**src/rtl/riscv_bif_arbiter.sv**
```systemverilog
// Fetch / load-store bus arbiter: one outstanding transaction, round-robin on contention,
// acks routed back to the owner, and a watchdog that error-acks a silent bus.
module riscv_bif_arbiter #(
    parameter int ADDR_W      = 32,
    parameter int DATA_W      = 32,
    parameter int TIMEOUT_CYC = 16,
    parameter int TMO_W       = 5
) (
    input  logic                clk,
    input  logic                rstn,
    input  logic                inst_req,
    input  logic [ADDR_W-1:0]   inst_addr,
    output logic                inst_ack,
    output logic [DATA_W-1:0]   inst_rdata,
    input  logic                data_req,
    input  logic [ADDR_W-1:0]   data_addr,
    input  logic                data_we,
    input  logic [DATA_W/8-1:0] data_be,
    input  logic [DATA_W-1:0]   data_wdata,
    output logic                data_ack,
    output logic [DATA_W-1:0]   data_rdata,
    output logic                bus_err,
    output logic                mem_req,
    output logic [ADDR_W-1:0]   mem_addr,
    output logic                mem_we,
    output logic [DATA_W/8-1:0] mem_be,
    output logic [DATA_W-1:0]   mem_wdata,
    input  logic                mem_ack,
    input  logic [DATA_W-1:0]   mem_rdata,
    output logic                arb_busy
);
    localparam logic [TMO_W-1:0] TMO_LIM = TMO_W'(TIMEOUT_CYC);
    localparam bit               TMO_EN  = (TIMEOUT_CYC != 0);

    typedef enum logic [1:0] { IDLE, OWN_I, OWN_D } state_t;

    state_t           state;
    logic             last_gnt_d;
    logic [TMO_W-1:0] tmo_cnt;
    logic             tmo_hit;
    logic             xfer_ok;
    logic             done;

    // mem_req is only set while owned, so these terms never fire in IDLE.
    assign tmo_hit = TMO_EN && mem_req && (tmo_cnt == TMO_LIM);
    assign xfer_ok = mem_req && mem_ack;
    assign done    = xfer_ok || tmo_hit;

    assign inst_ack   = (state == OWN_I) && done;
    assign data_ack   = (state == OWN_D) && done;
    assign bus_err    = tmo_hit && !mem_ack;
    assign inst_rdata = ((state == OWN_I) && xfer_ok) ? mem_rdata : '0;
    assign data_rdata = ((state == OWN_D) && xfer_ok) ? mem_rdata : '0;
    assign arb_busy   = (state != IDLE);

    always_ff @(posedge clk) begin
        if (!rstn) begin
            state      <= IDLE;
            last_gnt_d <= 1'b0;
            tmo_cnt    <= '0;
            mem_req    <= 1'b0;
            mem_addr   <= '0;
            mem_we     <= 1'b0;
            mem_be     <= '0;
            mem_wdata  <= '0;
        end else begin
            case (state)
                IDLE: begin
                    tmo_cnt <= '0;
                    // On contention the side that did not win last time gets the bus.
                    if (data_req && (!inst_req || !last_gnt_d)) begin
                        state      <= OWN_D;
                        last_gnt_d <= 1'b1;
                        mem_req    <= 1'b1;
                        mem_addr   <= data_addr;
                        mem_we     <= data_we;
                        mem_be     <= data_be;
                        mem_wdata  <= data_wdata;
                    end else if (inst_req) begin
                        state      <= OWN_I;
                        last_gnt_d <= 1'b0;
                        mem_req    <= 1'b1;
                        mem_addr   <= inst_addr;
                        mem_we     <= 1'b0;
                        mem_be     <= '1;
                        mem_wdata  <= '0;
                    end
                end
                OWN_I, OWN_D: begin
                    if (done) begin
                        state   <= IDLE;
                        mem_req <= 1'b0;
                        tmo_cnt <= '0;
                    end else if (TMO_EN) begin
                        tmo_cnt <= tmo_cnt + TMO_W'(1);
                    end
                end
                default: begin
                    state   <= IDLE;
                    mem_req <= 1'b0;
                end
            endcase
        end
    end
endmodule

```
**config.mk**
```make
export PLATFORM = asap7
export DESIGN_NAME = riscv_bif_arbiter
export DESIGN_NICKNAME = d
export VERILOG_FILES = /design/src/rtl/riscv_bif_arbiter.sv
export SDC_FILE = /design/constraint.sdc
export NUM_CORES = 1
export LEC_CHECK = 0
export BUFFER_PORTS_ARGS = -buffer_cell BUFx2_ASAP7_75t_R
export CORE_ASPECT_RATIO = 2
export CORE_MARGIN = 2
export CORE_UTILIZATION = 32
export CORNER = TC
export DETAILED_ROUTE_END_ITERATION = 12
export PLACE_DENSITY = 0.63
export REMOVE_ABC_BUFFERS = 1
export SYNTH_ARGS = -nofsm -noshare
export SYNTH_HDL_FRONTEND = slang
export SYNTH_SLANG_ARGS = --single-unit
```
**constraint.sdc**
```tcl
# times in ps, capacitances in fF
create_clock -name clk -period 620 [get_ports clk]
set_input_delay 93 -clock clk [delete_from_list [all_inputs] [get_ports clk]]
set_output_delay 93 -clock clk [all_outputs]
set_load 10 [all_outputs]
```
==> results_dict.tcl, run 1 <==
set metrics [dict create \
    nNetsFinal 896 \
    track_usage 0.07134 \
    cts_hold_buf 0 \
    p_per_area_mw_per_mm2 5421 \
    grt_pass1_wl_um 2965 \
    rsz0062_at_grt "false" \
    p_comb_frac 0.422 \
    maxCapViolCount 0 \
    cts_num_sinks 78 \
    vias 5379 \
    max_freq_mhz 2058 \
    fin_hold_ws_ps 50.01 \
    avgSynthCellArea_um2 0.1245 \
    die_w_um 13.97 \
    final-hold-violation-count 0 \
    row_count 73 \
    max_slew_margin 0.1535 \
    min_period_over_period 0.7838 \
    startpoint_type "flop" \
    routed_via_density 5.937 \
    cts_buffer_depth 2 \
    r2r_start "last_gnt_d" \
    hp-start "data_be[2]" \
    fin_skew_ps 3.637 \
    worstSetupEndpointType "output port" \
    netlist_instances 511 \
    fin_tns_setup_ps 0 \
    post-route-min-period_ps 486.0 \
    gp_congestion 0.5892 \
    hpwl_um 1665 \
    stdcell_count 906 \
    place_inst 893 \
    path_clk_slew_ps 23 \
    synth-seq-cells 78 \
    overflow 0 \
    area_growth_pct 35.32 \
    antenna_cells_inserted 0 \
    layout-drive-gt1-share 0.6697 \
    yosysUniqueCellTypes 27 \
    insertion_delay_ps 63 \
    cts_tree "built" \
    p_clk_frac 0.185 \
    ant_nets 0 \
    status "finished clean" \
    yosysWarnings 1 \
    initial_utilization 0.3266 \
    drt_iter0_drc 92 \
    synth_ff_type "DFFHQNx1" \
    grt_pass1_vias 5203 \
    grt_max_degree 76 \
    wl_per_cell_um 2.259 \
    internal-power_mw 0.2850 \
    r2r_setup_slack_ps 247 \
    ios 276 \
    cts_buffers 9 \
    dr.pass1.iters 4 \
    swShare 0.3891 \
    fp.coreArea_um2 194.8 \
    async_flop_share 0 \
    h-tree-depth 3 \
    drc 0 \
    hold_path_class "input pin to flop" \
    die_h_um 23.94 \
    irDropWorstVdd_mv 1.849 \
    cts-root-buf "BUFx4" \
    ys_seq_area_frac 0.3576 \
    critical_path_class "flop to output port" \
    p_sw_mw 0.1816 \
    wl_um 2047 \
    setup_viol 0 \
    tightest_slew_ps 270.9 \
    cts_setup_buffers 0 \
    synth_area_um2 63.61 \
    cts_resized 0 \
    arrival_ps 393 \
    numPortBuffers 275 \
    dieArea_um2 334.4 \
    cp-startpoint "state[1]" \
    cp_max_fo 32 \
    maxSlewViolCount 0 \
    p_seq_frac 0.393 \
    required_ps 527 \
    p_leak_nw 83.11 \
]
## path summary, 6_finish.rpt
kind              cells past startpoint             end
setup reg to reg                      4       mem_be[0]
hold reg to reg                       2      tmo_cnt[3]
setup / recovery                      4  data_rdata[17]
hold / removal                        2       mem_be[2]
## Yosys cell counts, types with 2 or more instances
| master | instances | share of area |
|---|---|---|
| BUFx3 | 6 | 0.0083 |
| AND4x1 | 6 | 0.0096 |
| OR3x1 | 2 | 0.0028 |
| AND2x4 | 30 | 0.069 |
| INVx1 | 78 | 0.054 |
| AND3x1 | 5 | 0.0069 |
| NAND2x1 | 34 | 0.047 |
| NOR2x1 | 4 | 0.0055 |
| AO22x1 | 5 | 0.010 |
| AO22x2 | 29 | 0.066 |
| OA31x2 | 2 | 0.0069 |
| OA211x2 | 67 | 0.12 |
| BUFx6f | 5 | 0.011 |
| BUFx2 | 33 | 0.038 |
| AND4x2 | 2 | 0.0037 |
| DFFHQNx1 | 78 | 0.36 |
| XOR2x2 | 2 | 0.0050 |
| OA21x2 | 11 | 0.018 |
| OAI21x1 | 3 | 0.0055 |
| AND2x2 | 71 | 0.098 |
| AO21x1 | 32 | 0.044 |
## worst max-delay path, cell delays in order (launching register included)
cell	delay (ps)
DFFHQNx1	81
INVx1	40
AND4x1	117
AND2x2	45
BUFx2	38
## per-layer routing
| metal | routed length (um) | global-route usage |
|---|---|---|
| M2 | 705 | 0.1323 |
| M3 | 813 | 0.1220 |
| M4 | 395 | 0.07090 |
| M5 | 133 | 0.03109 |
| M6 | 0 | 0 |
| M7 | 0 | 0 |
## cell families after synthesis
group / Yosys count / share of synthesized area
adder cells (fa/ha/maj): 1 / 0.002063
XOR/XNOR: 2 / 0.005042
buffers and inverters: 122 / 0.1112
flip-flops: 78 / 0.3576
AO/OA/AOI/OAI: 151 / 0.2778
AND/OR/NAND/NOR: 157 / 0.2464
## flip-flops by register name, indices dropped and copies added (netlist names)
signal	count
state	2
last_gnt_d	1
mem_req	1
mem_wdata	32
mem_be	4
mem_addr	32
mem_we	1
tmo_cnt	5
## per-stage QoR
| step | power [mW] | cell area (um2) | util | setup WS [ps] |
|---|---|---|---|---|
| 6_report | 0.4667 | 86.08 | 0.4419 | 134.0 |
| 4_1_cts | 0.4700 | 86.08 | 0.4419 | 132.3 |
| 2_1_floorplan | 0.3383 | 59.95 | - | 166.1 |
| 3_3_place_gp | 0.3874 | 84.70 | 0.4348 | 209.1 |
| 3_5_place_dp | 0.3876 | 84.70 | 0.4348 | 205.2 |
| 5_1_grt | 0.4818 | 86.08 | 0.4419 | 110.2 |
## cells in the final DEF (no fill, tap or decap), types with 2 or more instances in the layout
cell type / n
AND2x2: 71
AND2x4: 30
AND3x1: 5
AND4x1: 6
AND4x2: 2
AO21x1: 32
AO22x1: 5
AO22x2: 29
BUFx2: 276
BUFx3: 5
BUFx4: 9
DFFHQNx1: 78
INVx1: 78
NAND2x1: 34
NOR2x1: 4
OA211x2: 67
OA21x2: 11
OA31x2: 2
OAI21x1: 3
OR3x1: 2
XOR2x2: 2
## layout make-up
type | count | area [um2]
fill | 1009 | 108.7
multi-input combinational | 311 | 33.80
sequential | 78 | 22.74
timing repair buffer | 280 | 20.48
tap | 146 | 4.257
inverter | 78 | 3.412
clock buffer | 12 | 1.312
clock inverter | 1 | 0.07290
## power by group through the flow
stage          clock network, mW  logic, mW  registers (mW)
2_1_floorplan                  0      0.149           0.189
3_3_place_gp                   0      0.198           0.190
3_5_place_dp                   0      0.198           0.190
4_1_cts                   0.0880      0.198           0.184
5_1_grt                   0.0923      0.205           0.185
6_report                  0.0861      0.197           0.184
(Power assumes the default switching activity.)
==> run 2, diff against run 1 <==
--- a/config.mk
+++ b/config.mk
@@ -5,6 +5,7 @@
 export SDC_FILE = /design/constraint.sdc
 export NUM_CORES = 1
 export LEC_CHECK = 0
+export ABC_AREA = 1
 export BUFFER_PORTS_ARGS = -buffer_cell BUFx2_ASAP7_75t_R
 export CORE_ASPECT_RATIO = 2
 export CORE_MARGIN = 2
==> constraint.sdc (replaced) <==
# times in ps, capacitances in fF
create_clock -name clk -period 480 [get_ports clk]
set_input_delay 72 -clock clk [delete_from_list [all_inputs] [get_ports clk]]
set_output_delay 72 -clock clk [all_outputs]
set_load 10 [all_outputs]
==> run 2 against run 1 <==
- final cell count increased by 5.8%
- critical endpoint is now data_rdata[24]
- worst hold slack lost 23 ps
- setup slack worse by 68 ps
- wire length shrank 3.2%
- die area decreased by 1.4%
- clock power grew 56%
- largest power group unchanged
- largest cell class unchanged
- cell area hardly changed
- count of clock-buffer cells in the layout grew 1
- first-iteration DRC count shrank 54%
- sequential power is 32% higher
- register-to-register slack worse by 86 ps
- sequential share of layout area hardly changed
==> results_dict.tcl, run 2 <==
set metrics [dict create \
    cts_hold_buf 0 \
    hold_end "mem_be[2]" \
    regToRegEndpoint "mem_wdata[23]" \
    place_inst 944 \
    swShare 0.4019 \
    grt_pass1_vias 5192 \
    ant_nets 0 \
    ys_seq_area_frac 0.3640 \
    maxCapViolCount 0 \
    yosysUniqueCellTypes 21 \
    p_comb_frac 0.453 \
    drt_iter0_drc 42 \
    insertion_delay_ps 65 \
    multiInputGateArea_um2 31.46 \
    r2r_setup_slack_ps 161 \
    worstSetupEndpointType "output port" \
    overflow 0 \
    h-tree-depth 3 \
    cts_num_sinks 78 \
    min_period_over_period 0.8614 \
    path_clk_slew_ps 24 \
    required_ps 408 \
    cp_max_fo 32 \
    synth_area_um2 62.49 \
    wl_um 1982 \
    fin_skew_ps 3.958 \
    rsz0062_at_grt "false" \
    yosysTopAreaCell "DFFHQNx1" \
    synth_common_cells "117 x INVx1, 81 x NOR2x1, 78 x DFFHQNx1, 78 x OA21x2, 68 x AND2x2" \
    tightest_slew_ps 227.8 \
    r2r_cells 5 \
    utilization 0.4504 \
    cts_tree "built" \
    cts_buffers 9 \
    numPortBuffers 275 \
    layout-drive-gt1-share 0.5546 \
    final-hold-violation-count 0 \
    async_flop_share 0 \
    setup_viol 0 \
    avgSynthCellArea_um2 0.1130 \
    nNetsFinal 949 \
    maxSlewViolCount 0 \
    die_w_um 13.88 \
    track_usage 0.07191 \
    synth_top_area_share 0.3640 \
    final_cell_mix "276 x BUFx2, 117 x INVx1, 81 x NOR2x1" \
    max_freq_mhz 2418 \
    reg_top3 "mem_addr x32, mem_wdata x32, tmo_cnt x5" \
    netlist_instances 553 \
    hold_path_class "input pin to flop" \
    stdcell_count 959 \
    cts_resized 0 \
    dp_slack_ps 132.8 \
    whs_path_depth 2 \
    row_count 72 \
    nFillCells 1033 \
    r2r_start "state[0]" \
    synth-seq-cells 78 \
    routed_via_density 5.495 \
    gp_congestion 0.5582 \
    hpwl_um 1634 \
    status "finished clean" \
    cts-root-buf "BUFx4" \
    regArea_um2 22.74 \
    fin_tns_setup_ps 0 \
    antenna_cells_inserted 0 \
    p_sw_mw 0.2771 \
    synth_ff_type "DFFHQNx1" \
    p_leak_nw 77.74 \
    drc 0 \
    grt_max_degree 61 \
    startpoint_type "flop" \
    vias 5270 \
    layout_commonest_cell "BUFx2" \
    cts_setup_buffers 0 \
    wl_per_cell_um 2.067 \
    dr.pass1.iters 3 \
    synthTopCellsByArea "DFFHQNx1 36%, OA21x2 13%, NOR2x1 11%, AND2x2 9.5%, INVx1 8.2%" \
    cts_buffer_depth 2 \
    die_h_um 23.76 \
    arrival_ps 341 \
    area_growth_pct 37.70 \
    initial_utilization 0.3271 \
    fp.coreArea_um2 191.1 \
    setup_slack_ps 66.52 \
    max_slew_margin 0.2881 \
    grt_pass1_wl_um 2942 \
    p_seq_frac 0.353 \
    p_per_area_mw_per_mm2 8012 \
    dieArea_um2 329.8 \
    hp-start "data_be[2]" \
    p_clk_frac 0.194 \
    yosysMostFrequentCell "INVx1" \
    irDropWorstVdd_mv 2.654 \
    ios 276 \
    internal-power_mw 0.4123 \
    post-route-min-period_ps 413.5 \
    yosysWarnings 1 \
    critical_path_class "flop to output port" \
]
[run 2: cell types whose count changed after synthesis, moves of 29 or more]
cell	change
OA211x2	-66
INVx1	+39
AO22x2	-29
OA21x2	+67
NOR2x1	+77
[run 2: worst max-delay path: stages, from the launching register on]
cell and delay (ps):
DFFHQNx1 69, INVx1 22, NAND2x1 24, OR3x1 21
BUFx3 56, NOR2x1 23, BUFx2 41
[run 2: area by class of cell]
cell class | count | area share
Clock buffer | 13 | 0.01932
Clock inverter | 2 | 0.001694
Inverter | 118 | 0.06015
Tap cell | 144 | 0.04880
Sequential cell | 78 | 0.2643
Timing Repair Buffer | 282 | 0.2401
Multi-Input combinational cell | 322 | 0.3656
[run 2: power by group through the flow]
stage	clock network [mW]	registers (mW)	logic, mW
global placement	0	0.252	0.315
CTS	0.138	0.243	0.316
detailed placement	0	0.252	0.315
finish	0.134	0.243	0.313
floorplan	0	0.251	0.240
global route	0.144	0.245	0.326
[run 2: cells by family (layout without fill, tap and decap cells)]
logic type             after synthesis  after routing  synth area share
flip-flops                          78             78            0.3640
XOR/XNOR                             1              1          0.002566
buffers and inverters              153            415            0.1325
AND/OR/NAND/NOR                    167            167            0.2394
AO/OA/AOI/OAI                      154            154            0.2615
[run 2: worst max path at each step]
stage                  start        endpoint  slack, ps  cells past startpoint
floorplan           state[1]   data_rdata[0]         46                      4
CTS                 state[1]  data_rdata[24]         63                      6
global placement     mem_ack  inst_rdata[20]        135                      7
global route        state[1]  data_rdata[20]         46                      6
detailed placement   mem_ack  inst_rdata[14]        133                      7
finish              state[1]  data_rdata[24]         67                      6
[run 2: stage by stage]
step           power (mW)  cell area (um2)  hold WS [ps]
2_1_floorplan      0.4905            59.38         72.87
3_3_place_gp       0.5668            84.24         79.38
3_5_place_dp       0.5668            84.24         80.21
4_1_cts            0.6975            86.05         22.67
5_1_grt            0.7148            86.05         19.73
6_report           0.6894            86.05         27.48
[run 2: metal layers]
| layer | wire length [um] | up-vias | GRT usage |
|---|---|---|---|
| M7 | 0 | - | 0 |
| M6 | 0 | 0 | 0 |
| M5 | 183 | 2 | 0.04598 |
| M4 | 362 | 107 | 0.06790 |
| M3 | 762 | 376 | 0.1222 |
| M2 | 673 | 2570 | 0.1247 |
| M1 | - | 2215 | - |
==> run 3, diff against run 2 <==
--- a/config.mk
+++ b/config.mk
@@ -9,10 +9,10 @@
 export BUFFER_PORTS_ARGS = -buffer_cell BUFx2_ASAP7_75t_R
 export CORE_ASPECT_RATIO = 2
 export CORE_MARGIN = 2
-export CORE_UTILIZATION = 32
+export CORE_UTILIZATION = 40
 export CORNER = TC
 export DETAILED_ROUTE_END_ITERATION = 12
-export PLACE_DENSITY = 0.63
+export PLACE_DENSITY = 0.75
 export REMOVE_ABC_BUFFERS = 1
 export SYNTH_ARGS = -nofsm -noshare
 export SYNTH_HDL_FRONTEND = slang
==> constraint.sdc (replaced) <==
# times in ps, capacitances in fF
create_clock -name clk -period 410 [get_ports clk]
set_input_delay 61.5 -clock clk [delete_from_list [all_inputs] [get_ports clk]]
set_output_delay 61.5 -clock clk [all_outputs]
set_load 10 [all_outputs]
==> run 3 against run 2 <==
- register-to-register slack got worse by 53 ps
- wire length decreased by 3.3%
- non-clock buffer count unchanged
- setup slack got worse by 48 ps
- via count increased by 0.78%
- global-route usage increased by 0.93 points
- sequential power increased by 17%
- cell area decreased by 0.68%
- die area decreased by 16%
- clock skew increased by 0.28 ps
- power increased by 14%
==> results_dict.tcl, run 3 (synthesis results as in run 2) <==
set metrics [dict create \
    cp_slowest_cell "DFFHQNx1" \
    finalInstanceArea_um2 85.47 \
    cts_buffer_depth 2 \
    cp-startpoint "state[1]" \
    internal-power_mw 0.4668 \
    swShare 0.4052 \
    maxCapViolCount 0 \
    die_h_um 21.68 \
    routed_via_density 5.632 \
    required_ps 349 \
    hold_path_class "input pin to flop" \
    drt_iter0_drc 76 \
    tightest_slew_ps 126.2 \
    maxSlewViolCount 0 \
    row_count 64 \
    grt_pass1_wl_um 2840 \
    fp.coreArea_um2 151.2 \
    p_seq_frac 0.363 \
    overflow 0 \
    worstSetupEndpointType "output port" \
    ant_nets 0 \
    p_per_area_mw_per_mm2 9185 \
    stdcell_count 943 \
    p_comb_frac 0.464 \
    place_inst 928 \
    cts_buffers 9 \
    drc 0 \
    p_clk_frac 0.173 \
    setup_viol 0 \
    crit_path_end "inst_rdata[16]" \
    cts_tree "built" \
    antenna_cells_inserted 0 \
    dr.pass1.iters 3 \
    wl_m2_um 608 \
    max_freq_mhz 2555 \
    initial_utilization 0.4134 \
    hp-start "data_be[0]" \
    nFillCells 829 \
    grt_pass1_vias 5058 \
    critPathMaxStageDelay_ps 69 \
    p_sw_mw 0.3181 \
    critical_path_class "flop to output port" \
    numPortBuffers 275 \
    startpoint_type "flop" \
    grt_max_degree 49 \
    wl_m4_um 351 \
    cpMostUsedCell "NOR2x1" \
    r2r_setup_slack_ps 108 \
    layout-drive-gt1-share 0.5546 \
    setup_slack_ps 18.54 \
    arrival_ps 330 \
    p_total_mw 0.7850 \
    top_layer "M5" \
    cp_max_fo 32 \
    final-hold-violation-count 0 \
    gp_congestion 0.5694 \
    hpwl_um 1603 \
    dp_slack_ps 80.94 \
    nNetsFinal 949 \
    path_clk_slew_ps 24 \
    insertion_delay_ps 63 \
    crit_buf_inv 3 \
    wl_per_cell_um 2.033 \
    fin_skew_ps 4.242 \
    post-route-min-period_ps 391.5 \
    cts_setup_buffers 0 \
    fin_hold_ws_ps 20.03 \
    r2r_cells 6 \
    layout_commonest_cell "BUFx2" \
    die_w_um 12.84 \
    h-tree-depth 3 \
    postPlaceCellArea_um2 83.89 \
    vias 5311 \
    max_slew_margin 0.6056 \
    min_period_over_period 0.9548 \
    regToRegEndpoint "mem_we" \
    irDropWorstVdd_mv 2.646 \
    r2r_start "state[0]" \
    path_delay_family "buffers and inverters" \
    cts_num_sinks 78 \
    wl_um 1917 \
    crit_chain "INVx1 > NOR2x1 > NAND2x1 > BUFx4 > NOR2x1 > BUFx2" \
    p_leak_nw 77.52 \
    track_usage 0.08117 \
    dieArea_um2 278.3 \
    ios 276 \
    reg_top3 "mem_addr x32, mem_wdata x32, tmo_cnt x5" \
    cts-root-buf "BUFx4" \
    final_cell_mix "277 x BUFx2, 117 x INVx1, 81 x NOR2x1" \
    path_depth 6 \
    status "finished clean" \
    rsz0062_at_grt "false" \
    m3_wirelength_um 780 \
    area_growth_pct 36.77 \
]
[run 3: cell count changes in the layout (fill, tap and decap cells not counted), sizes merged]
cell,delta
BUF,+2
INV,-2
[run 3: final cells by class]
type / instances / area (um2) / area share
inverters: 118 / 5.176 / 0.06056
repair buffers: 282 / 20.82 / 0.2436
well taps: 128 / 3.732 / 0.04367
multi-input cells: 322 / 31.46 / 0.3681
clock buffers: 15 / 1.531 / 0.01791
flip-flops and latches: 78 / 22.74 / 0.2661
[run 3: worst min-delay path by stage]
stage	to	slack, ps	cells past startpoint
after floorplan	tmo_cnt[4]	62	2
after global placement	tmo_cnt[0]	79	2
after detailed placement	tmo_cnt[0]	81	2
after CTS	mem_be[3]	18	2
after global routing	mem_be[3]	15	2
final	mem_be[0]	20	2
[run 3: worst reg2reg max path: stages, from the launching register on]
cell and delay (ps):
DFFHQNx1 75, NAND2x2 33, NOR2x2 21, INVx2 52, BUFx6f 47, AO22x1 42
AND2x2 20
[run 3: layer usage]
metal,global-route usage,vias to the layer above
M7,0,-
M6,0,0
M5,0.05167,0
M4,0.07120,100
M3,0.1440,393
M2,0.1380,2603
M1,-,2215
[run 3: repair_timing]
action                                  CTS  global route
hold buffers                              0             0
gates resized for setup                   0             3
endpoints found under the setup margin    0            27
[run 3: power by group through the flow]
stage	sequential (mW)	clock, mW	combinational (mW)
global placement	0.294	0	0.366
finish	0.285	0.135	0.365
floorplan	0.294	0	0.281
detailed placement	0.295	0	0.367
global route	0.287	0.145	0.379
CTS	0.285	0.138	0.368
[run 3: stage by stage]
step / setup TNS (ps) / util
6_report: 0 / 0.5654
3_3_place_gp: 0 / 0.5550
2_1_floorplan: -815.2 / -
4_1_cts: 0 / 0.5651
3_5_place_dp: 0 / 0.5550
5_1_grt: 0 / 0.5654
